[src/rtl/mem_bus_arbiter.sv]
// Shares one memory port between the CPU (absolute priority, never stalled) and a DMA master
// that issues bursts one beat at a time in CPU-idle cycles.
module mem_bus_arbiter #(
   parameter int ADDR_STEP = 2,
   parameter int LEN_W     = 8
) (
   input  logic             clk,
   input  logic             rst_n,
   input  logic             cpu_memread,
   input  logic [1:0]       cpu_memwrite,
   input  logic [31:0]      cpu_addr,
   input  logic [31:0]      cpu_wdata,
   output logic [31:0]      cpu_rdata,
   input  logic             dma_req,
   input  logic             dma_we,
   input  logic [31:0]      dma_addr,
   input  logic [LEN_W-1:0] dma_len,
   input  logic [31:0]      dma_wdata,
   output logic             dma_gnt,
   output logic             dma_beat,
   output logic [31:0]      dma_rdata,
   output logic             dma_rvalid,
   output logic             dma_done,
   output logic             mem_read,
   output logic [1:0]       mem_write,
   output logic [31:0]      mem_addr,
   output logic [31:0]      mem_wdata,
   input  logic [31:0]      mem_rdata
);

   typedef enum logic [1:0] {
      ST_IDLE  = 2'd0,
      ST_XFER  = 2'd1,
      ST_DRAIN = 2'd2,
      ST_DONE  = 2'd3
   } state_e;

   localparam logic [LEN_W-1:0] LEN_ZERO = LEN_W'(0);
   localparam logic [LEN_W-1:0] LEN_ONE  = LEN_W'(1);
   localparam logic [31:0]      ADDR_INC = 32'(ADDR_STEP);

   state_e           state_q, state_d;
   logic             we_q, we_d;
   logic [31:0]      cur_addr_q, cur_addr_d;
   logic [LEN_W-1:0] remaining_q, remaining_d;
   logic             gnt_q, gnt_d;
   logic             done_q, done_d;
   logic             rd_pend_q, rd_pend_d;
   logic             rvalid_q, rvalid_d;
   logic [31:0]      rdata_q, rdata_d;
   logic             cpu_act_s;
   logic             beat_s;

   assign cpu_act_s  = cpu_memread | (cpu_memwrite != 2'd0);
   // A dropped request suppresses the beat in the very cycle it falls.
   assign beat_s     = (state_q == ST_XFER) && (remaining_q != LEN_ZERO) && dma_req && !cpu_act_s;
   assign cpu_rdata  = mem_rdata;
   assign dma_gnt    = gnt_q;
   assign dma_beat   = beat_s;
   assign dma_rdata  = rdata_q;
   assign dma_rvalid = rvalid_q;
   assign dma_done   = done_q;

   // Burst sequencing and the read-return pipeline.
   always_comb begin
      state_d     = state_q;
      we_d        = we_q;
      cur_addr_d  = cur_addr_q;
      remaining_d = remaining_q;
      case (state_q)
         ST_IDLE: begin
            if (dma_req) begin
               we_d        = dma_we;
               cur_addr_d  = dma_addr;
               remaining_d = dma_len;
               state_d     = (dma_len == LEN_ZERO) ? ST_DONE : ST_XFER;
            end else begin
               state_d = ST_IDLE;
            end
         end
         ST_XFER: begin
            if (!dma_req) begin
               state_d = ST_IDLE;
            end else if (beat_s) begin
               cur_addr_d  = cur_addr_q + ADDR_INC;
               remaining_d = remaining_q - LEN_ONE;
               if (remaining_q == LEN_ONE) begin
                  state_d = we_q ? ST_DONE : ST_DRAIN;
               end else begin
                  state_d = ST_XFER;
               end
            end else begin
               state_d = ST_XFER;
            end
         end
         ST_DRAIN: state_d = ST_DONE;
         ST_DONE:  state_d = ST_IDLE;
         default:  state_d = ST_IDLE;
      endcase
      gnt_d     = (state_d == ST_XFER) || (state_d == ST_DRAIN);
      done_d    = (state_d == ST_DONE);
      rd_pend_d = beat_s && !we_q;
      rvalid_d  = rd_pend_q;
      rdata_d   = rd_pend_q ? mem_rdata : rdata_q;
   end

   // Memory command mux: CPU first, then the pending DMA beat, else idle.
   always_comb begin
      mem_read  = 1'b0;
      mem_write = 2'd0;
      mem_addr  = 32'd0;
      mem_wdata = 32'd0;
      if (cpu_act_s) begin
         mem_read  = cpu_memread;
         mem_write = cpu_memwrite;
         mem_addr  = cpu_addr;
         mem_wdata = cpu_wdata;
      end else if (beat_s) begin
         mem_addr  = cur_addr_q;
         mem_read  = !we_q;
         mem_write = we_q ? 2'd2 : 2'd0;
         mem_wdata = we_q ? dma_wdata : 32'd0;
      end else begin
         mem_read  = 1'b0;
         mem_write = 2'd0;
         mem_addr  = 32'd0;
         mem_wdata = 32'd0;
      end
   end

   // State and registered outputs.
   always_ff @(posedge clk or negedge rst_n) begin
      if (!rst_n) begin
         state_q     <= ST_IDLE;
         we_q        <= 1'b0;
         cur_addr_q  <= 32'd0;
         remaining_q <= LEN_ZERO;
         gnt_q       <= 1'b0;
         done_q      <= 1'b0;
         rd_pend_q   <= 1'b0;
         rvalid_q    <= 1'b0;
         rdata_q     <= 32'd0;
      end else begin
         state_q     <= state_d;
         we_q        <= we_d;
         cur_addr_q  <= cur_addr_d;
         remaining_q <= remaining_d;
         gnt_q       <= gnt_d;
         done_q      <= done_d;
         rd_pend_q   <= rd_pend_d;
         rvalid_q    <= rvalid_d;
         rdata_q     <= rdata_d;
      end
   end

endmodule

[config.mk]
export PLATFORM = ihp-sg13g2
export DESIGN_NAME = mem_bus_arbiter
export DESIGN_NICKNAME = d
export VERILOG_FILES = /design/src/rtl/mem_bus_arbiter.sv
export SDC_FILE = /design/constraint.sdc
export NUM_CORES = 1
export LEC_CHECK = 0
export ABC_AREA = 1
export ABC_CLOCK_PERIOD_IN_PS = 2900
export BUFFER_PORTS_ARGS = -buffer_cell sg13g2_buf_1
export CAP_MARGIN = 20
export CELL_PAD_IN_SITES_DETAIL_PLACEMENT = 1
export CELL_PAD_IN_SITES_GLOBAL_PLACEMENT = 1
export CORE_ASPECT_RATIO = 0.7
export CORE_UTILIZATION = 33
export DETAILED_ROUTE_END_ITERATION = 10
export GPL_ROUTABILITY_DRIVEN = 0
export HOLD_SLACK_MARGIN = 0.05
export PLACE_DENSITY = 0.85
export SLEW_MARGIN = 30
export SYNTH_ARGS = -nofsm -noshare
export SYNTH_HDL_FRONTEND = slang
export SYNTH_SLANG_ARGS = --single-unit
[constraint.sdc]
create_clock -name clk -period 2.9 [get_ports clk]
set_input_delay 0.725 -clock clk [delete_from_list [all_inputs] [get_ports clk]]
set_output_delay 0.725 -clock clk [all_outputs]
set_load 0.005 [all_outputs]
Word level (Yosys, flattened, before mapping)
Cells that the tools add are included.
{"block": "classes", "eq_ne": 10, "n_addsub": 2, "n_mux": 25, "n_reduce_logical": 14, "bitwise_logic": 1}
{"cell": "$mux W32", "count": 8}
{"cell": "$pmux W32 S2", "count": 1}
{"cell": "$add A32 B2 Y32 const B", "count": 1}
{"cell": "$mux W8", "count": 3}
{"cell": "$mux W2", "count": 8}
{"cell": "$pmux W8 S2", "count": 1}
{"cell": "$eq A2 B2 Y1 const B", "count": 4}
{"cell": "$eq A8 B1 Y1 const B", "count": 1}
{"cell": "$logic_not A8 Y1", "count": 1}
{"cell": "$pmux W2 S4", "count": 1}
{"cell": "$reduce_bool A8 Y1", "count": 1}
{"cell": "$sub A8 B1 Y8 const B", "count": 1}
{"cell": "$ne A2 B2 Y1 const B", "count": 3}
{"cell": "$eq A2 B1 Y1 const B", "count": 2}
{"cell": "$logic_and A1 B1 Y1", "count": 4}
{"cell": "$reduce_and A4 Y1", "count": 1}
{"cell": "$reduce_bool A2 Y1", "count": 2}
{"cell": "$mux W1", "count": 3}
{"cell": "$logic_not A1 Y1", "count": 2}
{"cell": "$logic_not A2 Y1", "count": 1}
{"cell": "$reduce_and A2 Y1", "count": 1}
{"cell": "$logic_or A1 B1 Y1", "count": 1}
{"cell": "$or A1 B1 Y1", "count": 1}
{"block": "totals", "in_bits": 175, "out_inout_bits": 135, "word_cells": 61, "register_bits": 79}

Longest topological paths before layout
Gate-level depths: netlist of run 1.
{"block": "depth", "ltp_word": 9, "mapped_depth": 17, "depth_no_buf": 17}

Least setup slack after synthesis of run 1
Ideal clock, no wire load.
{"block": "synth_timing", "path_type": "input to output", "from": "input port cpu_memread", "to": "output port mem_wdata[10]", "path_stages": 9, "slack_ns": 0.592, "path_buffers": 2, "t_required_ns": 2.175, "arrival_ns": 1.583, "cell_sequence": "inv_1 > nand3b_1 > nor3_1 > nand2_1 > buf_1 > inv_1 > nand2_1 > buf_1 > o21ai_1"}
{"block": "synth_between", "elab_chain_len": 5}
{"item": "from (decl)", "line": "9", "rtl": "input logic cpu_memread,"}
{"item": "$or A1 B1 Y1", "line": "54", "rtl": "assign cpu_act_s = cpu_memread | (cpu_memwrite != 2'd0);"}
{"item": "$logic_not A1 Y1", "line": "56", "rtl": "assign beat_s = (state_q == ST_XFER) && (remaining_q != LEN_ZERO) && dma_req && !cpu_act_s;"}
{"item": "$logic_and A1 B1 Y1", "line": "56"}
{"item": "via dma_beat", "line": "20", "rtl": "output logic dma_beat,"}
{"item": "$mux W32", "line": "118", "rtl": "end else if (beat_s) begin"}
{"item": "$mux W32", "line": "113", "rtl": "if (cpu_act_s) begin"}
{"item": "to (decl)", "line": "27", "rtl": "output logic [31:0] mem_wdata,"}
The timed path passes the listed nets, and every way through them passes these cells.

Worst setup path in the final report of run 1
{"block": "layout_timing", "from": "input port cpu_memread", "to": "output port mem_wdata[20]"}
{"block": "layout_between", "elab_chain_len": 5}
{"item": "$or A1 B1 Y1 *", "line": "54"}
{"item": "$logic_not A1 Y1", "line": "56"}
{"item": "$logic_and A1 B1 Y1", "line": "56"}
{"item": "$mux W32", "line": "118"}
{"item": "$mux W32 *", "line": "113"}
Mark *: on every way between the ends. The rest lies on a longest branch, timed or not.

==> key figures, run 1 <==
Synth
  – Syn Area/Cell: between 10 and 15 µm²
  – Syn_nets: 818
  – Syn Std Cell Area: between 8000 and 9000 µm²
  – Synthesized instance count: 643
  – Yosys top cell by area: dfrbpq_1
  – Synth cell types: 26
  – Top post-synthesis cells by area: dfrbpq_1 (44%), o21ai_1 (12%), nand2_1 (10%)
  – Syn. warnings: 1
  – Register area share after synthesis: 0.442
  – Primary FF master, synth: dfrbpq_1
  – Post-synth top area share: 0.442
  – Flops & latches, synth: between 70 and 80

Drt
  – TritonRoute pass-1 iters: 4
  – Drt via density: 5.40
  – Final ANT Viol Nets: 0
  – Final wirelength: 27,700 µm
  – Initial DRC count: roughly 160
  – Drt drc: 0
  – Vias: around 5,200
  – Wire per inst: approximately 29 µm

Cells and area
  – Final #Nets: between 1,000 and 1,500
  – Share of cells above drive strength 1: 0.0383
  – Fin area: ~12,000 µm²
  – Commonest cells after routing, fill and taps aside: buf_1 (367), nand2_1 (124), o21ai_1 (117)
  – Most common cell after layout, fill and taps aside: buf_1
  – # fillers: 1,970
  – ANT cells: 0
  – Layout area overhead: 33.5%
  – Final cell count without fillers: 967

Die
  – Die Height: 171 µm
  – Die area: 39,400 µm²
  – Row count: 35
  – Boundary Pins: 310
  – Tap Count: 0
  – Die X: 230 µm
  – Initial Utilization: 0.341
  – Area of the core: roughly 26,000 µm²

Worst setup path
  – Crit path max fanout: 8
  – Worst Setup Start Kind: primary input
  – End of the critical path: mem_wdata[20]
  – Worst r2r src: cur_addr_q[1]
  – Kind of critical path: in -> out
  – R2R setup slack: 0.34 ns
  – Setup crit end kind: output pin
  – Worst Path Arrival: about 2.0 ns
  – Critical Path Start: cpu_memread
  – Worst r2r dst: cur_addr_q[30]
  – R2R depth: 19
  – Worst EP required: roughly 2.2 ns

GRT
  – First-pass GRT wire length: a little over 40,000 µm
  – Vias in the first global route: 5,627
  – GR Overflow Total: 0
  – Largest net degree at the start of global routing: 17
  – Gr usage total: 0.0907
  – Antenna violations before repair: 0

Pwr
  – PwrDens: around 300 nW/µm²
  – Leak: around 830 nW
  – Maximum vdd drop: approximately 4 mV

STA
  – Period minus WS final: 2.70 ns
  – Slew HR: 0.891
  – Clock Skew: around 0.0054 ns
  – Hold slack: 0.304 ns
  – Max Fclk: about 0.37 GHz
  – Slew Viols, Final: 0
  – Pins over their fanout limit: 1
  – Least-Margin Pin Slew: 0.274 ns
  – Fin crit share: 0.931
  – Final setup violation count: 0
  – Fin. Hold Viols: 0

Clock network
  – Hold_buf cts: 0
  – CTS buffer count: 17
  – Max clock buf depth: 2
  – Root buf cell: buf_8
  – Worst-Skew Late Latency: just under 0.3 ns
  – Post-CTS setup repair buffer count: 0
  – H-tree depth: 4
  – CTS tree: done
  – CTS clk-pin slew, worst paths: ~0.030 ns
  – Post_cts resized: 0
  – Sinks on Clock Net: 79

Place
  – HPWL Detailed: between 20,000 and 25,000 µm
  – Inst Count DP: between 900 and 1,000
  – Port Buf Inserts: roughly 310
  – Placed Area: about 11,000 µm²

Flow run
  – Max Cap Violations: 0

Status
  – Failing checks: fanout limit
  – Status: finished with violations

Worst hold path
  – Path type of the worst min-delay path: reg -> reg
## report_power, final
part / switching, mW / internal (mW)
sequential: 0.0726 / 1.74
combinational: 0.284 / 0.229
clock: 0.361 / 0.825
total: 0.717 / 2.79
## registers in the layout, summed over array words and instances (netlist names)
name / count
cur_addr_q: 32
dma_rdata: 32
remaining_q: 8
state_q: 2
dma_done: 1
dma_gnt: 1
dma_rvalid: 1
rd_pend_q: 1
we_q: 1
## per-stage QoR
step / TNS, ns / worst slack (ns) / power, mW / utilization
4_1_cts: 0 / 0.149 / 3.53 / 0.453
3_3_place_gp: 0 / 0.308 / 2.32 / 0.424
5_1_grt: -0.0590 / -0.0255 / 3.65 / 0.455
6_report: 0 / 0.200 / 3.51 / 0.455
2_1_floorplan: 0 / 0.592 / 2.08 / -
3_5_place_dp: 0 / 0.186 / 2.34 / 0.424
## worst min-delay path by stage
stage,from,endpoint,slack [ns],depth (start not counted)
floorplan,rd_pend_q,dma_rvalid,0.19,0
global placement,remaining_q[6],remaining_q[6],0.29,2
CTS,cur_addr_q[0],cur_addr_q[0],0.31,2
detailed placement,cur_addr_q[0],cur_addr_q[0],0.30,2
finish,remaining_q[6],remaining_q[6],0.30,2
global route,dma_rdata[19],dma_rdata[19],0.32,1
## cells by family after synthesis
group                  Yosys count  share of synthesized area
buffers and inverters          168                      0.125
XOR/XNOR                         7                     0.0116
AND/OR/NAND/NOR                191                      0.174
flip-flops                      79                      0.442
AO/OA/AOI/OAI                  165                      0.179
multiplexers                    33                     0.0683
## final cells by class
cell class	count	area, µm²	share of cell area
repair buffers	372	2710	0.232
clock buffers	17	749	0.0640
inverters	102	568	0.0485
flip-flops and latches	79	3870	0.331
clock inverters	1	5.44	0.000465
multi-input cells	396	3800	0.324
## critical path, stage by stage
cell and delay [ns]:
buf_1 0.05, inv_1 0.06, nand3b_1 0.13, nor3_1 0.14, nand2_1 0.13, inv_1 0.10
nand2_1 0.20, buf_1 0.20, o21ai_1 0.13, buf_1 0.11
## Yosys cell counts, types with 2 or more instances
library cell and instances:
nand2_1 124, o21ai_1 117, inv_1 97, dfrbpq_1 79, buf_1 62, mux2_1 33
nor2_1 26, a21oi_1 22, a21o_1 14, nand3_1 13, a22oi_1 12, nand2b_1 7
xnor2_1 7, nor3_2 6, inv_2 4, nand4_1 4, buf_8 3, nand2_2 2
nor2_2 2, nor2b_1 2, nor4_1 2
## layer usage
layer,GRT usage,wire (µm),vias up
Metal5,0,0,-
Metal4,0,503,0
Metal3,0.132,10800,65
Metal2,0.243,16500,2406
Metal1,-,-,2746
Power figures use the tool's default switching activity.
==> run 2, diff against run 1 <==
--- a/config.mk
+++ b/config.mk
@@ -6,17 +6,17 @@
 export NUM_CORES = 1
 export LEC_CHECK = 0
 export ABC_AREA = 1
-export ABC_CLOCK_PERIOD_IN_PS = 2900
+export ABC_CLOCK_PERIOD_IN_PS = 2350
 export BUFFER_PORTS_ARGS = -buffer_cell sg13g2_buf_1
 export CAP_MARGIN = 20
 export CELL_PAD_IN_SITES_DETAIL_PLACEMENT = 1
 export CELL_PAD_IN_SITES_GLOBAL_PLACEMENT = 1
 export CORE_ASPECT_RATIO = 0.7
-export CORE_UTILIZATION = 33
+export CORE_UTILIZATION = 30
 export DETAILED_ROUTE_END_ITERATION = 10
 export GPL_ROUTABILITY_DRIVEN = 0
 export HOLD_SLACK_MARGIN = 0.05
-export PLACE_DENSITY = 0.85
+export PLACE_DENSITY = 0.82
 export SLEW_MARGIN = 30
 export SYNTH_ARGS = -nofsm -noshare
 export SYNTH_HDL_FRONTEND = slang
==> constraint.sdc (replaced) <==
create_clock -name clk -period 2.35 [get_ports clk]
set_input_delay 0.5875 -clock clk [delete_from_list [all_inputs] [get_ports clk]]
set_output_delay 0.5875 -clock clk [all_outputs]
set_load 0.005 [all_outputs]
==> key figures, run 2 (synthesis gave the netlist of run 1 again) <==
Status
  – Status: finished with violations
  – Failing checks: fanout limit

Worst setup path
  – Kind of critical path: reg -> reg
  – Critical Path Start: cur_addr_q[2]
  – Worst Setup Start Kind: flop
  – R2R setup slack: 0.006 ns
  – Worst EP required: ~2.5 ns
  – Worst Path Arrival: approximately 2.5 ns
  – Worst r2r dst: cur_addr_q[31]
  – R2R depth: 19
  – Worst r2r src: cur_addr_q[2]
  – Crit path max fanout: 5
  – Setup crit end kind: flop

Clock network
  – Sinks on Clock Net: between 70 and 80
  – CTS tree: done
  – H-tree depth: 4
  – Max clock buf depth: 2
  – CTS buffer count: 17
  – Root buf cell: buf_8
  – Hold_buf cts: 0
  – Worst-Skew Late Latency: a little under 0.3 ns
  – CTS clk-pin slew, worst paths: roughly 0.030 ns

Cells and area
  – Final core utilization: 0.416
  – Final #Nets: 1,161
  – Commonest cells after routing, fill and taps aside: buf_1 (376), nand2_1 (122), o21ai_1 (117)
  – Layout area overhead: 35.5%
  – Share of cells above drive strength 1: 0.0518
  – ANT cells: 0
  – Most common cell after layout, fill and taps aside: buf_1

Drt
  – Wire per inst: 28.6 µm
  – Drt drc: 0
  – Final wirelength: between 20,000 and 30,000 µm
  – Initial DRC count: between 200 and 250
  – Vias: about 5,300
  – Final ANT Viol Nets: 0
  – TritonRoute pass-1 iters: 5
  – Drt via density: 5.33

Die
  – Die Height: 178 µm
  – Boundary Pins: slightly above 300
  – Tap Count: 0
  – Area of the core: ~29,000 µm²
  – Row count: 37
  – Die X: roughly 240 µm
  – Initial Utilization: 0.307
  – Die area: ~43,000 µm²

GRT
  – Antenna violations before repair: 0
  – Largest net degree at the start of global routing: 17
  – First-pass GRT wire length: approximately 41,000 µm
  – GR Overflow Total: 0
  – Gr usage total: 0.0856
  – Vias in the first global route: 5,695

STA
  – Final setup violation count: 0
  – Fin. Hold Viols: 0
  – TNS Setup: 0 ns
  – Least-Margin Pin Slew: ~0.25 ns
  – Max Fclk: roughly 0.43 GHz
  – Clock Skew: between 0.007 and 0.008 ns
  – Slew Viols, Final: 0
  – Final worst slack: slightly above 0.006 ns
  – Slew HR: 0.901
  – Hold slack: roughly 0.26 ns
  – RSZ-0062 raised after global routing: true
  – Pins over their fanout limit: 1
  – Fin crit share: 0.997
  – Period minus WS final: 2.34 ns

Place
  – HPWL Detailed: between 20,000 and 25,000 µm
  – Port Buf Inserts: just over 300
  – Post-place setup slack: -0.102 ns

Worst hold path
  – Path type of the worst min-delay path: reg -> reg
  – Hold depth: 0
  – Hold Path Sink: dma_rvalid
  – Worst hold start: rd_pend_q

Pwr
  – Maximum vdd drop: between 4 and 5 mV
  – Tot Pwr: 4.34 mW
  – Leak: roughly 1000 nW
  – PwrDens: 365 nW/µm²

Flow run
  – Max Cap Violations: 0
[run 2: report_power, final]
| group | internal, mW | total (mW) | switching, mW |
|---|---|---|---|
| clock | 1.02 | 1.46 | 0.443 |
| combinational | 0.286 | 0.642 | 0.356 |
| sequential | 2.14 | 2.23 | 0.0890 |
[run 2: worst max-delay path by stage]
stage	end	slack (ns)	cells after the start
final	cur_addr_q[31]	0.006	19
after global routing	cur_addr_q[31]	-0.25	19
after CTS	cur_addr_q[31]	0.02	19
after detailed placement	cur_addr_q[30]	-0.10	16
after global placement	cur_addr_q[31]	0.05	17
after floorplan	cur_addr_q[28]	0.04	16
[run 2: per-layer routing]
metal   GRT usage  wire (µm)  vias up
Metal1          -          -     2786
Metal2      0.230      16800     2416
Metal3      0.125      11000       51
Metal4          0        319        0
Metal5          0          0        -
[run 2: timing repair]
| action | 4_1_cts | 5_1_grt |
|---|---|---|
| cloned | 0 | 0 |
| endpoints found under the setup margin | 7 | 55 |
| setup buffers | 4 | 16 |
| resized for setup | 1 | 13 |
| pin swaps | 3 | 14 |
[run 2: cell type report]
cell class	instances	area, µm²
flip-flops and latches	79	3870
clock inverters	1	5.44
clock buffers	17	749
inverters	102	568
multi-input cells	396	3810
repair buffers	390	2870
fillers	2183	16700
[run 2: worst max-delay path, cell delays in order, from the launching register on]
cell	delay (ns)
dfrbpq_2	0.19
nand2_2	0.07
nor3_2	0.13
nand4_1	0.17
nor3_2	0.14
nand4_1	0.11
buf_2	0.11
nor3_2	0.11
nand4_1	0.19
nor3_2	0.14
nand3_1	0.13
nor3_2	0.12
nand3_1	0.09
buf_4	0.10
nor3_2	0.14
nand2_1	0.09
nand2_1	0.04
nand3_1	0.06
nand2_1	0.05
nand2_2	0.04
[run 2: per-stage QoR]
step | cells | cell area [µm²]
after detailed placement | 952 | 11000
after CTS | 974 | 11800
final | 985 | 11900
after floorplan | 643 | 8760
after global routing | 985 | 11900
after global placement | 952 | 11000
==> run 3, diff against run 2 <==
--- a/config.mk
+++ b/config.mk
@@ -6,17 +6,17 @@
 export NUM_CORES = 1
 export LEC_CHECK = 0
 export ABC_AREA = 1
-export ABC_CLOCK_PERIOD_IN_PS = 2350
+export ABC_CLOCK_PERIOD_IN_PS = 2600
 export BUFFER_PORTS_ARGS = -buffer_cell sg13g2_buf_1
 export CAP_MARGIN = 20
 export CELL_PAD_IN_SITES_DETAIL_PLACEMENT = 1
 export CELL_PAD_IN_SITES_GLOBAL_PLACEMENT = 1
 export CORE_ASPECT_RATIO = 0.7
-export CORE_UTILIZATION = 30
+export CORE_UTILIZATION = 33
 export DETAILED_ROUTE_END_ITERATION = 10
 export GPL_ROUTABILITY_DRIVEN = 0
 export HOLD_SLACK_MARGIN = 0.05
-export PLACE_DENSITY = 0.82
+export PLACE_DENSITY = 0.85
 export SLEW_MARGIN = 30
 export SYNTH_ARGS = -nofsm -noshare
 export SYNTH_HDL_FRONTEND = slang
==> constraint.sdc (replaced) <==
create_clock -name clk -period 2.6 [get_ports clk]
set_input_delay 0.65 -clock clk [delete_from_list [all_inputs] [get_ports clk]]
set_output_delay 0.65 -clock clk [all_outputs]
set_load 0.005 [all_outputs]
==> key figures, run 3 (synthesis gave the netlist of run 1 again) <==
STA
  – Final setup violation count: 0
  – Max Fclk: roughly 0.39 GHz
  – Slew HR: 0.887
  – Final worst slack: 0.0141 ns
  – Pins over their fanout limit: 1
  – Fin. Hold Viols: 0
  – Period minus WS final: approximately 2.6 ns
  – Slew Viols, Final: 0
  – Fin crit share: 0.995
  – Clock Skew: about 0.013 ns
  – Least-Margin Pin Slew: ~0.28 ns

Place
  – HPWL Detailed: 24,000 µm
  – Post-place setup slack: approximately 0.027 ns
  – Placed Area: ~11,000 µm²
  – Port Buf Inserts: about 300

Pwr
  – Leak: roughly 810 nW
  – Maximum vdd drop: a little under 9 mV
  – Tot Pwr: ~3.9 mW
  – PwrDens: approximately 330 nW/µm²

Die
  – Tap Count: 0
  – Row count: 35
  – Boundary Pins: 310
  – Die Height: 171 µm
  – Die X: approximately 230 µm
  – Initial Utilization: 0.341
  – Area of the core: between 20,000 and 30,000 µm²
  – Die area: slightly below 40,000 µm²

Drt
  – Initial DRC count: 190
  – DR top layer: Metal5
  – Metal3 wire len: 11,300 µm
  – Drt drc: 0
  – Final ANT Viol Nets: 0
  – Wire per inst: approximately 29 µm
  – Drt via density: 5.39
  – TritonRoute pass-1 iters: 5
  – Final wirelength: about 28,000 µm
  – Vias: between 5,000 and 6,000
  – DR WL Metal4: a little over 500 µm
  – Wl on Metal2: between 15,000 and 20,000 µm

Status
  – Status: finished with violations
  – Failing checks: fanout limit

Cells and area
  – Share of cells above drive strength 1: 0.0402
  – Commonest cells after routing, fill and taps aside: buf_1 (396), nand2_1 (123), o21ai_1 (117)
  – ANT cells: 0
  – Seq. cell area: 3870 µm²
  – Fin area: roughly 12,000 µm²
  – Layout area overhead: 36.1%
  – Multi-input gate area: ~3800 µm²
  – Final #Nets: roughly 1,200
  – # fillers: approximately 2,000
  – Most common cell after layout, fill and taps aside: buf_1

Clock network
  – Root buf cell: buf_8
  – Worst-Skew Late Latency: about 0.30 ns
  – Max clock buf depth: 2
  – CTS tree: done
  – Sinks on Clock Net: approximately 80
  – CTS clk-pin slew, worst paths: approximately 0.03 ns
  – CTS buffer count: 17
  – H-tree depth: 4

Worst setup path
  – R2R setup slack: roughly 0.014 ns
  – Worst r2r dst: cur_addr_q[30]
  – Kind of critical path: reg -> reg
  – Worst EP required: roughly 2.8 ns
  – Critical Path Start: cur_addr_q[1]
  – End of the critical path: cur_addr_q[30]
  – Setup crit end kind: flop
  – Worst Path Arrival: ~2.8 ns
  – Crit path max fanout: 5
  – Worst r2r src: cur_addr_q[1]
  – Worst Setup Start Kind: flop
  – R2R depth: 20

GRT
  – Largest net degree at the start of global routing: 17
  – Gr usage total: 0.0909
  – Antenna violations before repair: 0
  – GR Overflow Total: 0
  – First-pass GRT wire length: between 40,000 and 50,000 µm
  – Vias in the first global route: roughly 5,700

Worst hold path
  – Path type of the worst min-delay path: reg -> reg

Flow run
  – Max Cap Violations: 0
==> run 3: critical path, stage by stage (launching register included) <==
cell and delay [ns]:
dfrbpq_2 0.19, nand2_2 0.07, nor3_2 0.13, nand4_1 0.25, nor3_2 0.18, nand4_1 0.15
buf_2 0.13, nor3_2 0.09, nand4_1 0.10, buf_2 0.11, nor3_2 0.09, nand3_1 0.14
nor3_2 0.16, nand3_1 0.10, buf_4 0.11, nor3_2 0.16, buf_1 0.11, nand2_1 0.05
nand3_1 0.05, nand2b_1 0.07, nand2_1 0.03
==> run 3: per-stage QoR <==
step / cells / setup TNS [ns] / hold slack (ns) / util
2_1_floorplan: 643 / 0 / 0.191 / -
3_3_place_gp: 951 / 0 / 0.297 / 0.426
3_5_place_dp: 951 / 0 / 0.303 / 0.426
4_1_cts: 970 / 0 / 0.312 / 0.456
5_1_grt: 996 / -0.887 / 0.326 / 0.464
6_report: 996 / 0 / 0.309 / 0.464
==> run 3: what timing repair did <==
action / in CTS / in global routing
resized for setup: 0 / 3
hold buffers: 0 / 0
pin swaps: 1 / 8
setup endpoints to repair: 1 / 6
setup buffers: 1 / 26
endpoints found under the hold margin: 0 / 0
==> run 3: worst min path at each step <==
stage / from / end / slack [ns] / depth (start not counted)
CTS: remaining_q[6] / remaining_q[6] / 0.31 / 2
detailed placement: remaining_q[6] / remaining_q[6] / 0.30 / 2
floorplan: rd_pend_q / dma_rvalid / 0.19 / 0
global route: dma_rdata[21] / dma_rdata[21] / 0.33 / 1
global placement: remaining_q[3] / remaining_q[3] / 0.30 / 2
finish: remaining_q[6] / remaining_q[6] / 0.31 / 2
==> run 3: report_power, final <==
group	switching, mW	internal (mW)
clock network	0.391	0.920
logic	0.324	0.258
registers	0.0837	1.94
==> run 3: per-layer routing <==
layer   track usage  vias up
Metal1            -     2807
Metal2        0.238     2494
Metal3        0.136       62
Metal4            0        2
Metal5            0        -
==> run 3: final cells by class <==
class                   instances  share of cell area
flip-flops and latches         79               0.325
repair buffers                401               0.246
inverters                     102              0.0476
clock inverters                 1            0.000456
clock buffers                  17              0.0628
multi-input cells             396               0.319
